--- config.mk ---
export PLATFORM = asap7
export DESIGN_NAME = count_bits_engine
export DESIGN_NICKNAME = d
export VERILOG_FILES = /design/src/rtl/count_bits_pkg.sv /design/src/rtl/bit_slice_eval.sv /design/src/rtl/count_bits_engine.sv
export SDC_FILE = /design/constraint.sdc
export NUM_CORES = 1
export LEC_CHECK = 0
export BUFFER_PORTS_ARGS = -buffer_cell BUFx2_ASAP7_75t_R
export CAP_MARGIN = 20
export CELL_PAD_IN_SITES_DETAIL_PLACEMENT = 1
export CELL_PAD_IN_SITES_GLOBAL_PLACEMENT = 1
export CORE_UTILIZATION = 30
export CORNER = TC
export CTS_CLUSTER_SIZE = 25
export DETAILED_ROUTE_END_ITERATION = 10
export PLACE_DENSITY_LB_ADDON = 0.2
export SETUP_SLACK_MARGIN = 40.0
export SYNTH_ARGS = -nofsm -noshare
export SYNTH_HDL_FRONTEND = slang
export SYNTH_SLANG_ARGS = --single-unit
--- constraint.sdc ---
# times in ps, capacitances in fF
create_clock -name clk -period 344 [get_ports clk]
set_input_delay 0 -clock clk [delete_from_list [all_inputs] [get_ports clk]]
set_output_delay 0 -clock clk [all_outputs]
set_load 1 [all_outputs]
--- src/rtl/count_bits_pkg.sv ---
// rtl/count_bits_pkg.sv - shared types and helpers for the bit-counting engine
package count_bits_pkg;

  typedef enum logic [1:0] {
    IDLE  = 2'd0,
    COUNT = 2'd1,
    DONE  = 2'd2
  } state_t;

  typedef enum logic [1:0] {
    ONES    = 2'b00,
    ZEROS   = 2'b01,
    LEAD_Z  = 2'b10,
    TRAIL_Z = 2'b11
  } mode_t;

  // Widest operand the reversal helper supports; narrower words are zero-extended.
  localparam int MAX_WORD = 64;

  function automatic logic [MAX_WORD-1:0] bit_reverse(input logic [MAX_WORD-1:0] v);
    logic [MAX_WORD-1:0] r;
    for (int i = 0; i < MAX_WORD; i++) begin
      r[i] = v[MAX_WORD-1-i];
    end
    return r;
  endfunction

endpackage

--- src/rtl/bit_slice_eval.sv ---
// rtl/bit_slice_eval.sv - combinational popcount / trailing-zero evaluation of one slice
module bit_slice_eval #(
  parameter int STEP = 1,
  parameter int CW   = $clog2(STEP + 1)
) (
  input  logic [STEP-1:0] slice,
  output logic [CW-1:0]   popcount,
  output logic [CW-1:0]   tz_count,
  output logic            has_one
);

  always_comb begin
    popcount = '0;
    tz_count = CW'(STEP);
    has_one  = |slice;
    // Scanning downward lets the lowest set bit have the final say.
    for (int i = STEP - 1; i >= 0; i--) begin
      popcount = popcount + CW'(slice[i]);
      if (slice[i]) begin
        tz_count = CW'(i);
      end
    end
  end

endmodule

--- src/rtl/count_bits_engine.sv ---
// rtl/count_bits_engine.sv - multi-mode bit counter with start/busy/done handshake
module count_bits_engine
  import count_bits_pkg::*;
#(
  parameter  int WORD_SIZE = 8,
  parameter  int STEP      = 1,
  localparam int CNT_W     = $clog2(WORD_SIZE + 1)
) (
  input  logic                 clk,
  input  logic                 reset,
  input  logic                 start,
  input  logic                 abort,
  input  logic [1:0]           mode,
  input  logic [WORD_SIZE-1:0] data,
  output logic [CNT_W-1:0]     bit_count,
  output logic                 busy,
  output logic                 done
);

  localparam int SLICES = WORD_SIZE / STEP;
  localparam int SL_W   = $clog2(SLICES + 1);
  localparam int SC_W   = $clog2(STEP + 1);

  if (STEP < 1 || STEP > WORD_SIZE || (WORD_SIZE % STEP) != 0 || WORD_SIZE > MAX_WORD)
  begin : g_param_check
    $error("count_bits_engine: WORD_SIZE must be a multiple of STEP");
  end

  state_t               state;
  state_t               state_next;
  mode_t                mode_q;
  logic [WORD_SIZE-1:0] op;
  logic [WORD_SIZE-1:0] op_shift;
  logic [WORD_SIZE-1:0] op_init;
  logic [WORD_SIZE-1:0] data_rev;
  logic [SL_W-1:0]      slices_left;
  logic [SC_W-1:0]      slice_pop;
  logic [SC_W-1:0]      slice_tz;
  logic [SC_W-1:0]      slice_add;
  logic                 slice_has_one;
  logic                 tz_mode;
  logic                 last_slice;
  logic                 finish;
  logic                 accept;

  bit_slice_eval #(
    .STEP (STEP),
    .CW   (SC_W)
  ) u_slice_eval (
    .slice    (op[STEP-1:0]),
    .popcount (slice_pop),
    .tz_count (slice_tz),
    .has_one  (slice_has_one)
  );

  assign data_rev   = WORD_SIZE'(bit_reverse(MAX_WORD'(data)) >> (MAX_WORD - WORD_SIZE));
  assign op_shift   = op >> STEP;
  assign tz_mode    = (mode_q == LEAD_Z) || (mode_q == TRAIL_Z);
  assign last_slice = (slices_left == SL_W'(1));
  assign slice_add  = tz_mode ? slice_tz : slice_pop;
  // Popcount modes stop once nothing is left to count; zero-run modes stop at the first one.
  assign finish     = tz_mode ? (slice_has_one || last_slice) : ((op_shift == '0) || last_slice);
  assign accept     = start && !abort && (state == IDLE || state == DONE);

  always_comb begin
    op_init = data;
    case (mode_t'(mode))
      ZEROS:   op_init = ~data;
      LEAD_Z:  op_init = data_rev;
      default: op_init = data;
    endcase
  end

  always_comb begin
    state_next = state;
    busy       = 1'b0;
    done       = 1'b0;
    case (state)
      IDLE: begin
        if (accept) state_next = COUNT;
      end
      COUNT: begin
        busy = 1'b1;
        if (finish) state_next = DONE;
      end
      DONE: begin
        done = 1'b1;
        if (accept) state_next = COUNT;
      end
      default: state_next = IDLE;
    endcase
    if (abort) state_next = IDLE;
  end

  always_ff @(posedge clk or negedge reset) begin
    if (!reset) begin
      state <= IDLE;
    end else begin
      state <= state_next;
    end
  end

  always_ff @(posedge clk or negedge reset) begin
    if (!reset) begin
      op          <= '0;
      slices_left <= '0;
      bit_count   <= '0;
      mode_q      <= ONES;
    end else if (abort) begin
      op          <= '0;
      slices_left <= '0;
      bit_count   <= '0;
    end else if (accept) begin
      op          <= op_init;
      slices_left <= SL_W'(SLICES);
      bit_count   <= '0;
      mode_q      <= mode_t'(mode);
    end else if (state == COUNT) begin
      op          <= op_shift;
      slices_left <= slices_left - SL_W'(1);
      bit_count   <= bit_count + CNT_W'(slice_add);
    end
  end

endmodule

Word level (Yosys, flattened, before mapping):

Index checks and enable logic that the tools add are counted.

* bitwise logic cells: 2
* mux-type cells: 19
* eq/ne operators: 9
* add/subtract/negate cells: 2
* reductions and logical operators: 13

Operators with widths (count)
* $mux 4: 6
* $mux 8: 3
* $pmux 8 s2: 1
* $eq 2x2->1 const B: 4
* $logic_not 8->1: 1
* $not 8->8: 1
* $mux 2: 3
* $mux 1: 5
* $add 4x1->4: 1
* $eq 2x1->1 const B: 2
* $eq 4x1->1 const B: 1
* $logic_or 1x1->1: 4
* $pmux 2 s2: 1
* $reduce_and 2->1: 2
* $sub 4x1->4 const B: 1
* $ne 3x1->1 const B: 1
* $ne 3x3->1 const B: 1
* $reduce_bool 3->1: 1
* $logic_and 1x1->1: 2
* $logic_not 2->1: 1
* $reduce_or 2->1: 1
* $logic_not 1->1: 1
* $not 1->1: 1

* input port bits: 14
* flip-flop bits (word level): 20
* word-level logic and storage cells: 50
* output and inout port bits: 6

Depth between registers and ports, before layout:

Gate-level depths: netlist (run 1).

* depth in word-level cells: 7
* mapped depth: 6
* depth with buffers taken out: 5

By module:

From an unflattened synthesis (run 1), not the netlist that was laid out.

* cell total of the unflattened synthesis: 132
* area total of the unflattened synthesis: 18.954 µm²

By module, submodules not included
* count_bits_engine: instances 1, sequential area each 7.203 µm², area each 18.735 µm², cells each 129
* bit_slice_eval: instances 1, sequential area each 0.000 µm², area each 0.219 µm², cells each 3

Least setup slack after synthesis (run 1):

Ideal clock, no wire load.

* kind: flip-flop to flip-flop
* start: reg mode_q[1]
* end: reg bit_count[3]
* path buffers: 0
* stages on the path, launching flop included: 5
* clock period less this slack: 223.8 ps
* arrival time: 196.9 ps
* data required time: 317.1 ps
* path slack: 120.2 ps
* library setup time: 26.9 ps
* path through: DFFASRHQNx1 -> XNOR2x1 -> OR4x1 -> OR4x1 -> OAI21x1

* cells in the longest elaborated chain, start to end: 7
* elaborated cells on any way between the ends: 8
* classes of those cells: add/sub (1); eq/ne (2); mux (4); reduce/logical (1)

Ends and longest elaborated chain
* start, declared: RTL line count_bits_engine.sv:31 `mode_t mode_q;`
* start signal, assigned: RTL line count_bits_engine.sv:117 `mode_q <= mode_t'(mode);`
* $eq 2x2->1: RTL line count_bits_engine.sv:58 `assign tz_mode = (mode_q == LEAD_Z) || (mode_q == TRAIL_Z);`
* $logic_or 1x1->1 *: RTL line count_bits_engine.sv:58
* $mux 1 *: RTL line count_bits_engine.sv:60 `assign slice_add = tz_mode ? slice_tz : slice_pop;`
* $add 4x1->4 *: RTL line count_bits_engine.sv:121 `bit_count <= bit_count + CNT_W'(slice_add);`
* $mux 4 *: RTL line count_bits_engine.sv:118 `end else if (state == COUNT) begin`
* $mux 4 *: RTL line count_bits_engine.sv:113 `end else if (accept) begin`
* $mux 4 *: RTL line count_bits_engine.sv:109 `end else if (abort) begin`
* end signal, assigned: RTL line count_bits_engine.sv:121
* end, declared: RTL line count_bits_engine.sv:15 `output logic [CNT_W-1:0] bit_count,`

Mark *: on every way between the ends. The rest lies on a longest branch, timed or not. The select of a mux whose other input is x is not followed.
A chain may end at the register's enable or synchronous reset.

Worst setup path in the final report (run 1):

* start: reg state[1]
* end: out busy

* cells in the longest elaborated chain, start to end: 2

Ends and longest elaborated chain
* start, declared: RTL line count_bits_engine.sv:29 `state_t state;`
* start signal, assigned: RTL line count_bits_engine.sv:99 `state <= state_next;`
* $eq 2x1->1: RTL line count_bits_engine.sv:78 `case (state)`
* $mux 1: RTL line count_bits_engine.sv:78
* end, declared: RTL line count_bits_engine.sv:16 `output logic busy,`

Every way passes these cells.

==> results of run 1 <==
placed cells by master (no fill, tap or decap), types with 2 or more instances in the layout:
cell type and count:
AND3x1 11, INVx1 19, TIEHIx1 19, BUFx2 36
OA211x2 9, INVx2 2, OR5x1 2, DFFASRHQNx1 19
AND4x1 2, AND2x2 5, AO21x1 15, OR4x1 4
NAND2x1 12, AND5x1 2, OAI21x1 4, OA21x2 2
XNOR2x2 10, OAI22x1 7
path summary, 6_finish.rpt:
| path | cells after the start | endpoint | slack [ps] | startpoint |
|---|---|---|---|---|
| hold / removal | 4 | op[0]$_DFFE_PN0P_ | 2 | data[0] |
| setup / recovery | 3 | busy | 67 | state[1]$_DFFE_PN0P_ |
| min in group asynchronous | 4 | state[0]$_DFFE_PN0P_ | 5 | reset |
| setup reg to reg | 4 | op[7]$_DFFE_PN0P_ | 74 | state[1]$_DFFE_PN0P_ |
| max in group asynchronous | 4 | state[1]$_DFFE_PN0P_ | 313 | reset |
| hold reg to reg | 1 | bit_count[3]$_DFFE_PN0P_ | 56 | bit_count[3]$_DFFE_PN0P_ |
state kept, by name, summed over array words and instances (netlist names):
signal and count:
bit_count 4, mode_q 1, op 8, slices_left 4, state 2
where the power goes:
group	total (mW)	internal (mW)	switching, mW
logic	0.0773	0.0404	0.0369
registers	0.0684	0.0576	0.0108
clock network	0.0319	0.0119	0.0200
cell type report:
| type | count | area (µm²) | area share |
|---|---|---|---|
| sequential | 19 | 7.20 | 0.306 |
| clock buffer | 4 | 0.292 | 0.0124 |
| timing repair buffer | 32 | 2.33 | 0.0990 |
| inverter | 22 | 1.02 | 0.0433 |
| tie | 19 | 0.831 | 0.0353 |
| multi-input combinational | 93 | 10.2 | 0.433 |
| tap | 58 | 1.69 | 0.0718 |
stage by stage:
step                      hold WS (ps)  instances
after floorplan                  -21.2        161
after global placement            14.9        230
after detailed placement          15.3        230
after CTS                        0.290        247
after global routing             0.223        247
final                             1.60        247
layer usage:
| metal | GRT usage | vias to the layer above |
|---|---|---|
| M6 | 0 | 0 |
| M1 | - | 566 |
| M2 | 0.101 | 769 |
| M4 | 0.0122 | 9 |
| M3 | 0.108 | 45 |
| M5 | 0.0211 | 0 |
| M7 | 0 | - |
worst register-to-register path: stages, from the launching register on:
cell and delay (ps):
DFFASRHQNx1 98, NAND2x1 75, INVx1 30, OA33x2 47, INVx2 8
cell families after synthesis:
kind of cell	count (synthesis)	synth area share
other	1	0.00223
and+or+nand+nor	41	0.195
AOI/OAI and AO/OA	40	0.226
xor gates and xnor gates	12	0.0990
DFF	19	0.368
buffers and inverters	30	0.110
==> results.sh, run 1 <==
export IMPL_die_x_um=10.1
export IMPL_dp_hpwl_um=298
export IMPL_required_ps=344
export IMPL_synth_main_ff_cell="DFFASRHQNx1"
export IMPL_clock_sinks=19
export IMPL_first_pass_iters=3
export IMPL_htreeDepth=1
export IMPL_synth_area_um2=19.6
export IMPL_post_route_min_period_ps=277
export IMPL_port_buffers=19
export IMPL_cp_arrival_ps=277
export IMPL_synth_top_area_cell="DFFASRHQNx1"
export IMPL_synth_top_area_frac=0.368
export IMPL_status="completed"
export IMPL_wire_per_inst_um=1.58
export IMPL_rsz0062_at_grt="false"
export IMPL_ioPinCount=20
export IMPL_power_density_mw_per_mm2=7540
export IMPL_dr_wl_m3_um=203
export IMPL_crit_family="flip-flops"
export IMPL_gp_congestion=0.550
export IMPL_cts_tree="done"
export IMPL_core_area_um2=63.0
export IMPL_m2Wirelength_um=156
export IMPL_tightest_slew_ps=106
export IMPL_ys_seq_area_frac=0.368
export IMPL_peakVddDrop_v=0.00111
export IMPL_drt_total_wl_um=390
export IMPL_synthArstFlopShare=1.00
export IMPL_finClkSkew_ps=4.20
export IMPL_cp_start_kind="flop"
export IMPL_nFillCells=408
export IMPL_track_usage=0.0499
export IMPL_critPathCaptureType="primary output"
export IMPL_critPathKind="reg2out"
export IMPL_dr_total_vias=1389
export IMPL_fin_ws_ps=66.8
export IMPL_path_clk_slew_ps=32
export IMPL_post_cts_setup_buffers=0
export IMPL_fin_crit_sh=0.806
export IMPL_path_max_fanout=13
export IMPL_maxUsedRoutingLayer="M5"
export IMPL_start_util=0.311
export IMPL_slew_headroom=0.669
export IMPL_setup_viol=0
export IMPL_drc=0
export IMPL_final_nets=204
export IMPL_pre_cts_slack_ps=79.6
export IMPL_synth_common_cells="19 x DFFASRHQNx1, 19 x INVx1, 15 x AO21x1"
export IMPL_cts_hold_buf=13
export IMPL_first_iter_violations=7
export IMPL_avgSynthCellArea_um2=0.137
export IMPL_netlist_cell_type_count=30
export IMPL_dieArea_um2=102
export IMPL_final_hold_violation_count=0
export IMPL_setup_tns_ps=0
export IMPL_p_leak_nw=14.9
export IMPL_clk_latency_ps=47
export IMPL_max_clock_freq_ghz=3.61
export IMPL_worst_path_buf_inv=2
export IMPL_p_total_mw=0.178
export IMPL_antenna_left=0
export IMPL_grt_overflow_total=0
export IMPL_finish_utilization=0.374
export IMPL_drive_gt1_frac=0.365
export IMPL_syn_inst=143
export IMPL_route_m4_wl_um=20
export IMPL_avgViaCountPerCell=5.62
export IMPL_die_h_um=10.1
export IMPL_place_area_um2=22.3
export IMPL_cts_buffers_inserted=3
export IMPL_drv_cap=0
export IMPL_rows=29
export IMPL_ctsLongestPathBuffers=2
export IMPL_synth_seq_cells=19
export IMPL_grt_pass1_vias=1394
export IMPL_netlist_top_cells_area="DFFASRHQNx1 37%, XNOR2x2 8.2%, AO21x1 6.7%"
export IMPL_maxSlewViolCount=0
export IMPL_grt_max_degree=25
export IMPL_cts_resized=0
export IMPL_slowest_delay_ps=98
export IMPL_syn_to_final_growth_pct=20.2
export IMPL_critPathSlowestCell="DFFASRHQNx1"
export IMPL_yosysWarnings=1
export IMPL_root_buffer="BUFx2"
export IMPL_path_cells="NAND2x1 -> INVx1 -> BUFx2"
export IMPL_antenna_cells=0
export IMPL_min_path_type="in2reg"
export IMPL_final_cell_area_um2=23.6
export IMPL_grt_pass1_wl_um=648
No activity file was read; power rests on OpenSTA's default activity.
==> run 2, diff against run 1 <==
==> constraint.sdc (replaced) <==
# times in ps, capacitances in fF
create_clock -name clk -period 290 [get_ports clk]
set_input_delay 0 -clock clk [delete_from_list [all_inputs] [get_ports clk]]
set_output_delay 0 -clock clk [all_outputs]
set_load 1 [all_outputs]
==> results.sh, run 2 (same netlist as run 1, synthesis figures left out) <==
export IMPL_setup_viol=0
export IMPL_rows=29
export IMPL_die_h_um=10.1
export IMPL_grt_busiest_layer="M3"
export IMPL_peakVddDrop_v=0.00170
export IMPL_path_max_fanout=12
export IMPL_wire_per_inst_um=1.48
export IMPL_cp_arrival_ps=263
export IMPL_grt_max_degree=25
export IMPL_grt_overflow_total=0
export IMPL_drt_total_wl_um=371
export IMPL_clkPwrFrac=0.175
export IMPL_seq_power_share=0.374
export IMPL_reg2reg_depth=4
export IMPL_status="completed"
export IMPL_drc=0
export IMPL_start_util=0.311
export IMPL_hp_start="data[1]"
export IMPL_hold_end="op[1]$_DFFE_PN0P_"
export IMPL_critPathCaptureType="flop"
export IMPL_m2Wirelength_um=146
export IMPL_p_total_mw=0.214
export IMPL_grt_pass1_vias=1406
export IMPL_ioPinCount=20
export IMPL_ff2ff_setup_slack_ps=54
export IMPL_core_area_um2=63.0
export IMPL_use_m3=0.104
export IMPL_pwr_share_comb=0.451
export IMPL_route_m4_wl_um=24
export IMPL_ctsLongestPathBuffers=2
export IMPL_power_switching_mw=0.0806
export IMPL_first_iter_violations=34
export IMPL_critPathKind="reg2reg"
export IMPL_slew_headroom=0.677
export IMPL_syn_to_final_growth_pct=22.1
export IMPL_reg2reg_to="op[5]$_DFFE_PN0P_"
export IMPL_dp_hpwl_um=291
export IMPL_required_ps=317
export IMPL_reg2reg_from="state[0]$_DFFE_PN0P_"
export IMPL_post_route_min_period_ps=236
export IMPL_min_path_type="in2reg"
export IMPL_largest_reg_flops=8
export IMPL_dr_total_vias=1394
export IMPL_grtUsagem4=0.0105
export IMPL_drive_gt1_frac=0.380
export IMPL_cp_start_kind="flop"
export IMPL_antenna_cells=0
export IMPL_dieArea_um2=102
export IMPL_root_buffer="BUFx2"
export IMPL_regMostFlops="op"
export IMPL_reg_top3="op (8), bit_count (4), slices_left (4)"
export IMPL_power_density_mw_per_mm2=8960
export IMPL_finClkSkew_ps=3.76
export IMPL_gp_congestion=0.524
export IMPL_cts_tree="done"
export IMPL_gr_usage_m2=0.0994
export IMPL_htreeDepth=1
export IMPL_first_pass_iters=3
export IMPL_setup_tns_ps=0
export IMPL_port_buffers=19
export IMPL_drv_cap=0
export IMPL_grt_pass1_wl_um=634
export IMPL_fin_crit_sh=0.813
export IMPL_clk_latency_ps=45
export IMPL_rsz0062_at_grt="false"
export IMPL_track_usage=0.0476
export IMPL_antenna_left=0
export IMPL_hold_depth=4
export IMPL_maxSlewViolCount=0
export IMPL_final_common_cell="BUFx2"
export IMPL_tightest_slew_ps=103
export IMPL_path_clk_slew_ps=32
export IMPL_internal_power_mw=0.134
export IMPL_die_x_um=10.1
export IMPL_p_leak_nw=15.6
export IMPL_clock_sinks=19
export IMPL_p_sw_frac=0.376
export IMPL_avgViaCountPerCell=5.58
export IMPL_max_clock_freq_ghz=4.24
export IMPL_dr_wl_m3_um=191
export IMPL_cts_buffers_inserted=3
export IMPL_layout_common_cells="33 x BUFx2, 19 x INVx1, 19 x DFFASRHQNx1, 19 x TIEHIx1, 15 x AO21x1"
export IMPL_final_nets=207
export IMPL_final_hold_violation_count=0
## run 2: cell types whose count changed in the layout (fill, tap and decap cells not counted)
cell and change:
NAND2x1 -1, BUFx2 -3, NAND2x2 +1, BUFx3 +6
## run 2: how the worst max path moves through the flow
stage                     depth (start not counted)  slack [ps]             startpoint                  endpoint
after global placement                            5          53   state[0]$_DFFE_PN0P_         op[7]$_DFFE_PN0P_
after global routing                              4          47   state[0]$_DFFE_PN0P_         op[5]$_DFFE_PN0P_
after floorplan                                   4          66  mode_q[1]$_DFFE_PN0P_  bit_count[3]$_DFFE_PN0P_
final                                             4          54   state[0]$_DFFE_PN0P_         op[5]$_DFFE_PN0P_
after detailed placement                          4          52   state[0]$_DFFE_PN0P_         op[2]$_DFFE_PN0P_
after CTS                                         4          42   state[0]$_DFFE_PN0P_                      busy
## run 2: timing repair
| item | in CTS | in global routing |
|---|---|---|
| resized for setup | 0 | 1 |
| setup buffers | 0 | 2 |
| endpoints found under the hold margin | 23 | 3 |
| setup endpoints to repair | 0 | 3 |
| hold buffers | 7 | 3 |
## run 2: area by class of cell
class	count	area (µm²)
Clock buffer	4	0.292
Timing Repair Buffer	35	2.64
Tie cell	19	0.831
Tap cell	58	1.69
Sequential cell	19	7.20
Fill cell	412	39.1
Multi-Input combinational cell	93	10.2
Inverter	22	1.02
## run 2: critical path, cell delays in order, from the launching register on
cell and delay (ps):
DFFASRHQNx1 79, INVx3 26, OR3x2 59, BUFx3 34, OAI22x1 16
## run 2: metal layers
layer | share of wire | up-vias
M4 | 0.065 | 8
M2 | 0.39 | 764
M1 | - | 573
M6 | 0 | 0
M3 | 0.51 | 49
M5 | 0.024 | 0
M7 | 0 | -
## run 2: power groups by stage
stage / Clock (mW) / Combinational [mW] / Sequential, mW
finish: 0.0374 / 0.0968 / 0.0802
global route: 0.0411 / 0.102 / 0.0810
CTS: 0.0385 / 0.0939 / 0.0804
detailed placement: 0 / 0.0918 / 0.0824
global placement: 0 / 0.0913 / 0.0823
floorplan: 0 / 0.0820 / 0.0803
## run 2: metrics by stage
| step | area (µm²) | std cells | hold WS (ps) | worst slack (ps) | util |
|---|---|---|---|---|---|
| after floorplan | 20.4 | 161 | -21.2 | 66.2 | - |
| after global placement | 22.7 | 234 | 14.9 | 52.5 | 0.360 |
| after detailed placement | 22.7 | 234 | 15.0 | 52.1 | 0.360 |
| after CTS | 23.5 | 245 | 0.0332 | 41.8 | 0.373 |
| after global routing | 23.9 | 250 | 0.0500 | 46.9 | 0.380 |
| final | 23.9 | 250 | 1.32 | 54.3 | 0.380 |
==> run 3, diff against run 2 <==
==> constraint.sdc (replaced) <==
# times in ps, capacitances in fF
create_clock -name clk -period 190 [get_ports clk]
set_input_delay 0 -clock clk [delete_from_list [all_inputs] [get_ports clk]]
set_output_delay 0 -clock clk [all_outputs]
set_load 1 [all_outputs]
==> results.sh, run 3 (same netlist as run 1, synthesis figures left out) <==
export IMPL_cp_start_kind="flop"
export IMPL_gp_congestion=0.558
export IMPL_drc=0
export IMPL_grtUsagem4=0.00770
export IMPL_reg2reg_from="mode_q[1]$_DFFE_PN0P_"
export IMPL_post_place_cells=252
export IMPL_final_common_cell="BUFx3"
export IMPL_htreeDepth=1
export IMPL_grt_pass1_vias=1606
export IMPL_path_cells="XNOR2x1 -> OR4x1 -> OR4x1 -> OAI21x1"
export IMPL_port_buffers=19
export IMPL_path_max_fanout=4
export IMPL_core_area_um2=63.0
export IMPL_finalNonFillerCells=274
export IMPL_dr_total_vias=1510
export IMPL_regMostFlops="op"
export IMPL_gr_usage_m2=0.110
export IMPL_ctsLongestPathBuffers=2
export IMPL_path_clk_slew_ps=34
export IMPL_seq_power_share=0.312
export IMPL_clk_latency_ps=46
export IMPL_status="finished, violations left"
export IMPL_p_leak_nw=22.2
export IMPL_antenna_left=0
export IMPL_slowest_delay_ps=80
export IMPL_peakVddDrop_v=0.00278
export IMPL_critPathSlowestCell="DFFASRHQNx1"
export IMPL_first_iter_violations=6
export IMPL_power_density_mw_per_mm2=14000
export IMPL_root_buffer="BUFx2"
export IMPL_clkPwrFrac=0.153
export IMPL_layout_common_cells="27 x BUFx3, 25 x BUFx2, 19 x DFFASRHQNx1, 19 x TIEHIx1"
export IMPL_ff2ff_setup_slack_ps=-24
export IMPL_critPathKind="reg2reg"
export IMPL_wire_per_inst_um=1.50
export IMPL_ioPinCount=20
export IMPL_slew_headroom=0.741
export IMPL_internal_power_mw=0.246
export IMPL_critPathCaptureType="flop"
export IMPL_grt_max_degree=20
export IMPL_post_route_min_period_ps=214
export IMPL_avgViaCountPerCell=5.51
export IMPL_antenna_cells=0
export IMPL_reg2reg_depth=4
export IMPL_grt_pass1_wl_um=713
export IMPL_p_total_mw=0.385
export IMPL_fin_crit_sh=1.13
export IMPL_largest_reg_flops=8
export IMPL_hold_depth=4
export IMPL_final_nets=231
export IMPL_tightest_slew_ps=83.0
export IMPL_drive_gt1_frac=0.491
export IMPL_crit_family="flip-flops"
export IMPL_power_switching_mw=0.139
export IMPL_rsz0062_at_grt="true"
export IMPL_drv_cap=0
export IMPL_reg_top3="op (8), bit_count (4), slices_left (4)"
export IMPL_clock_sinks=19
export IMPL_track_usage=0.0545
export IMPL_drt_total_wl_um=410
export IMPL_cp_common_cell="OR4x1"
export IMPL_use_m3=0.125
export IMPL_hold_ws_ps=-0.00855
export IMPL_final_hold_violation_count=1
export IMPL_reg2reg_to="bit_count[3]$_DFFE_PN0P_"
export IMPL_grt_overflow_total=0
export IMPL_pwr_share_comb=0.536
export IMPL_dieArea_um2=102
export IMPL_hold_end="op[0]$_DFFE_PN0P_"
export IMPL_rows=29
export IMPL_setup_viol=20
export IMPL_path_depth=4
export IMPL_fin_ws_ps=-24.1
export IMPL_min_path_type="in2reg"
export IMPL_required_ps=222
export IMPL_worst_path_buf_inv=0
export IMPL_grt_busiest_layer="M3"
export IMPL_cp_arrival_ps=246
export IMPL_finClkSkew_ps=3.95
export IMPL_hp_start="data[0]"
export IMPL_maxSlewViolCount=0
export IMPL_start_util=0.311
export IMPL_syn_to_final_growth_pct=40.0
export IMPL_first_pass_iters=3
export IMPL_die_h_um=10.1
export IMPL_cts_buffers_inserted=3
export IMPL_dp_hpwl_um=318
export IMPL_max_clock_freq_ghz=4.67
export IMPL_violations="hold timing, setup timing"
export IMPL_cts_tree="done"
export IMPL_p_sw_frac=0.360
export IMPL_die_x_um=10.1
-- run 3: changes by cell type in the layout (fill, tap and decap cells not counted), sizes merged --
| cell | previous run | this run |
|---|---|---|
| BUF | 39 | 63 |
-- run 3: area by class of cell --
type / count / area, µm²
tie cells: 19 / 0.831
clock buffers: 4 / 0.292
repair buffers: 59 / 5.61
multi-input cells: 93 / 10.7
fillers: 432 / 35.6
well taps: 58 / 1.69
flip-flops and latches: 19 / 7.20
inverters: 22 / 1.14
-- run 3: tightest hold or removal path: stages --
cell and delay, ps:
BUFx2 17, XNOR2x2 22, AO21x1 18, OAI22x1 9
-- run 3: what timing repair did --
| action | CTS | global route |
|---|---|---|
| setup endpoints to repair | 25 | 25 |
| setup buffers | 8 | 2 |
| pin swaps | 23 | 11 |
| resized for setup | 24 | 4 |
| endpoints found under the hold margin | 24 | 0 |
| hold buffers | 8 | 0 |
| gates cloned | 0 | 0 |
-- run 3: layer usage --
metal  part of all wire  routed length (µm)  vias to the layer above
M7                    0                   0                        -
M6                    0                   0                        0
M5                0.032                  13                        0
M4                0.032                  13                       11
M3                 0.55                 226                       33
M2                 0.38                 156                      846
M1                    -                   -                      620
-- run 3: through the flow --
step	utilization	hold WS [ps]	setup TNS (ps)	worst slack (ps)	cell area, µm²
6_report	0.436	-0.00855	-323	-24.1	27.4
3_5_place_dp	0.389	15.2	-305	-32.6	24.5
4_1_cts	0.427	0.0750	-340	-26.9	26.9
5_1_grt	0.436	-0.0530	-446	-28.9	27.4
2_1_floorplan	-	-21.2	-336	-26.3	20.6
3_3_place_gp	0.389	14.1	-272	-29.5	24.5
-- run 3: worst max path at each step --
stage | endpoint | from
2_1_floorplan | bit_count[3]$_DFFE_PN0P_ | mode_q[1]$_DFFE_PN0P_
3_3_place_gp | bit_count[3]$_DFFE_PN0P_ | mode_q[1]$_DFFE_PN0P_
3_5_place_dp | bit_count[3]$_DFFE_PN0P_ | mode_q[1]$_DFFE_PN0P_
4_1_cts | bit_count[3]$_DFFE_PN0P_ | mode_q[1]$_DFFE_PN0P_
5_1_grt | bit_count[3]$_DFFE_PN0P_ | mode_q[1]$_DFFE_PN0P_
6_report | bit_count[3]$_DFFE_PN0P_ | mode_q[1]$_DFFE_PN0P_
-- run 3: power groups by stage --
stage	Sequential [mW]	Combinational, mW	Clock, mW
2_1_floorplan	0.123	0.128	0
3_3_place_gp	0.122	0.166	0
3_5_place_dp	0.123	0.169	0
4_1_cts	0.120	0.196	0.0591
5_1_grt	0.121	0.216	0.0623
6_report	0.120	0.206	0.0587
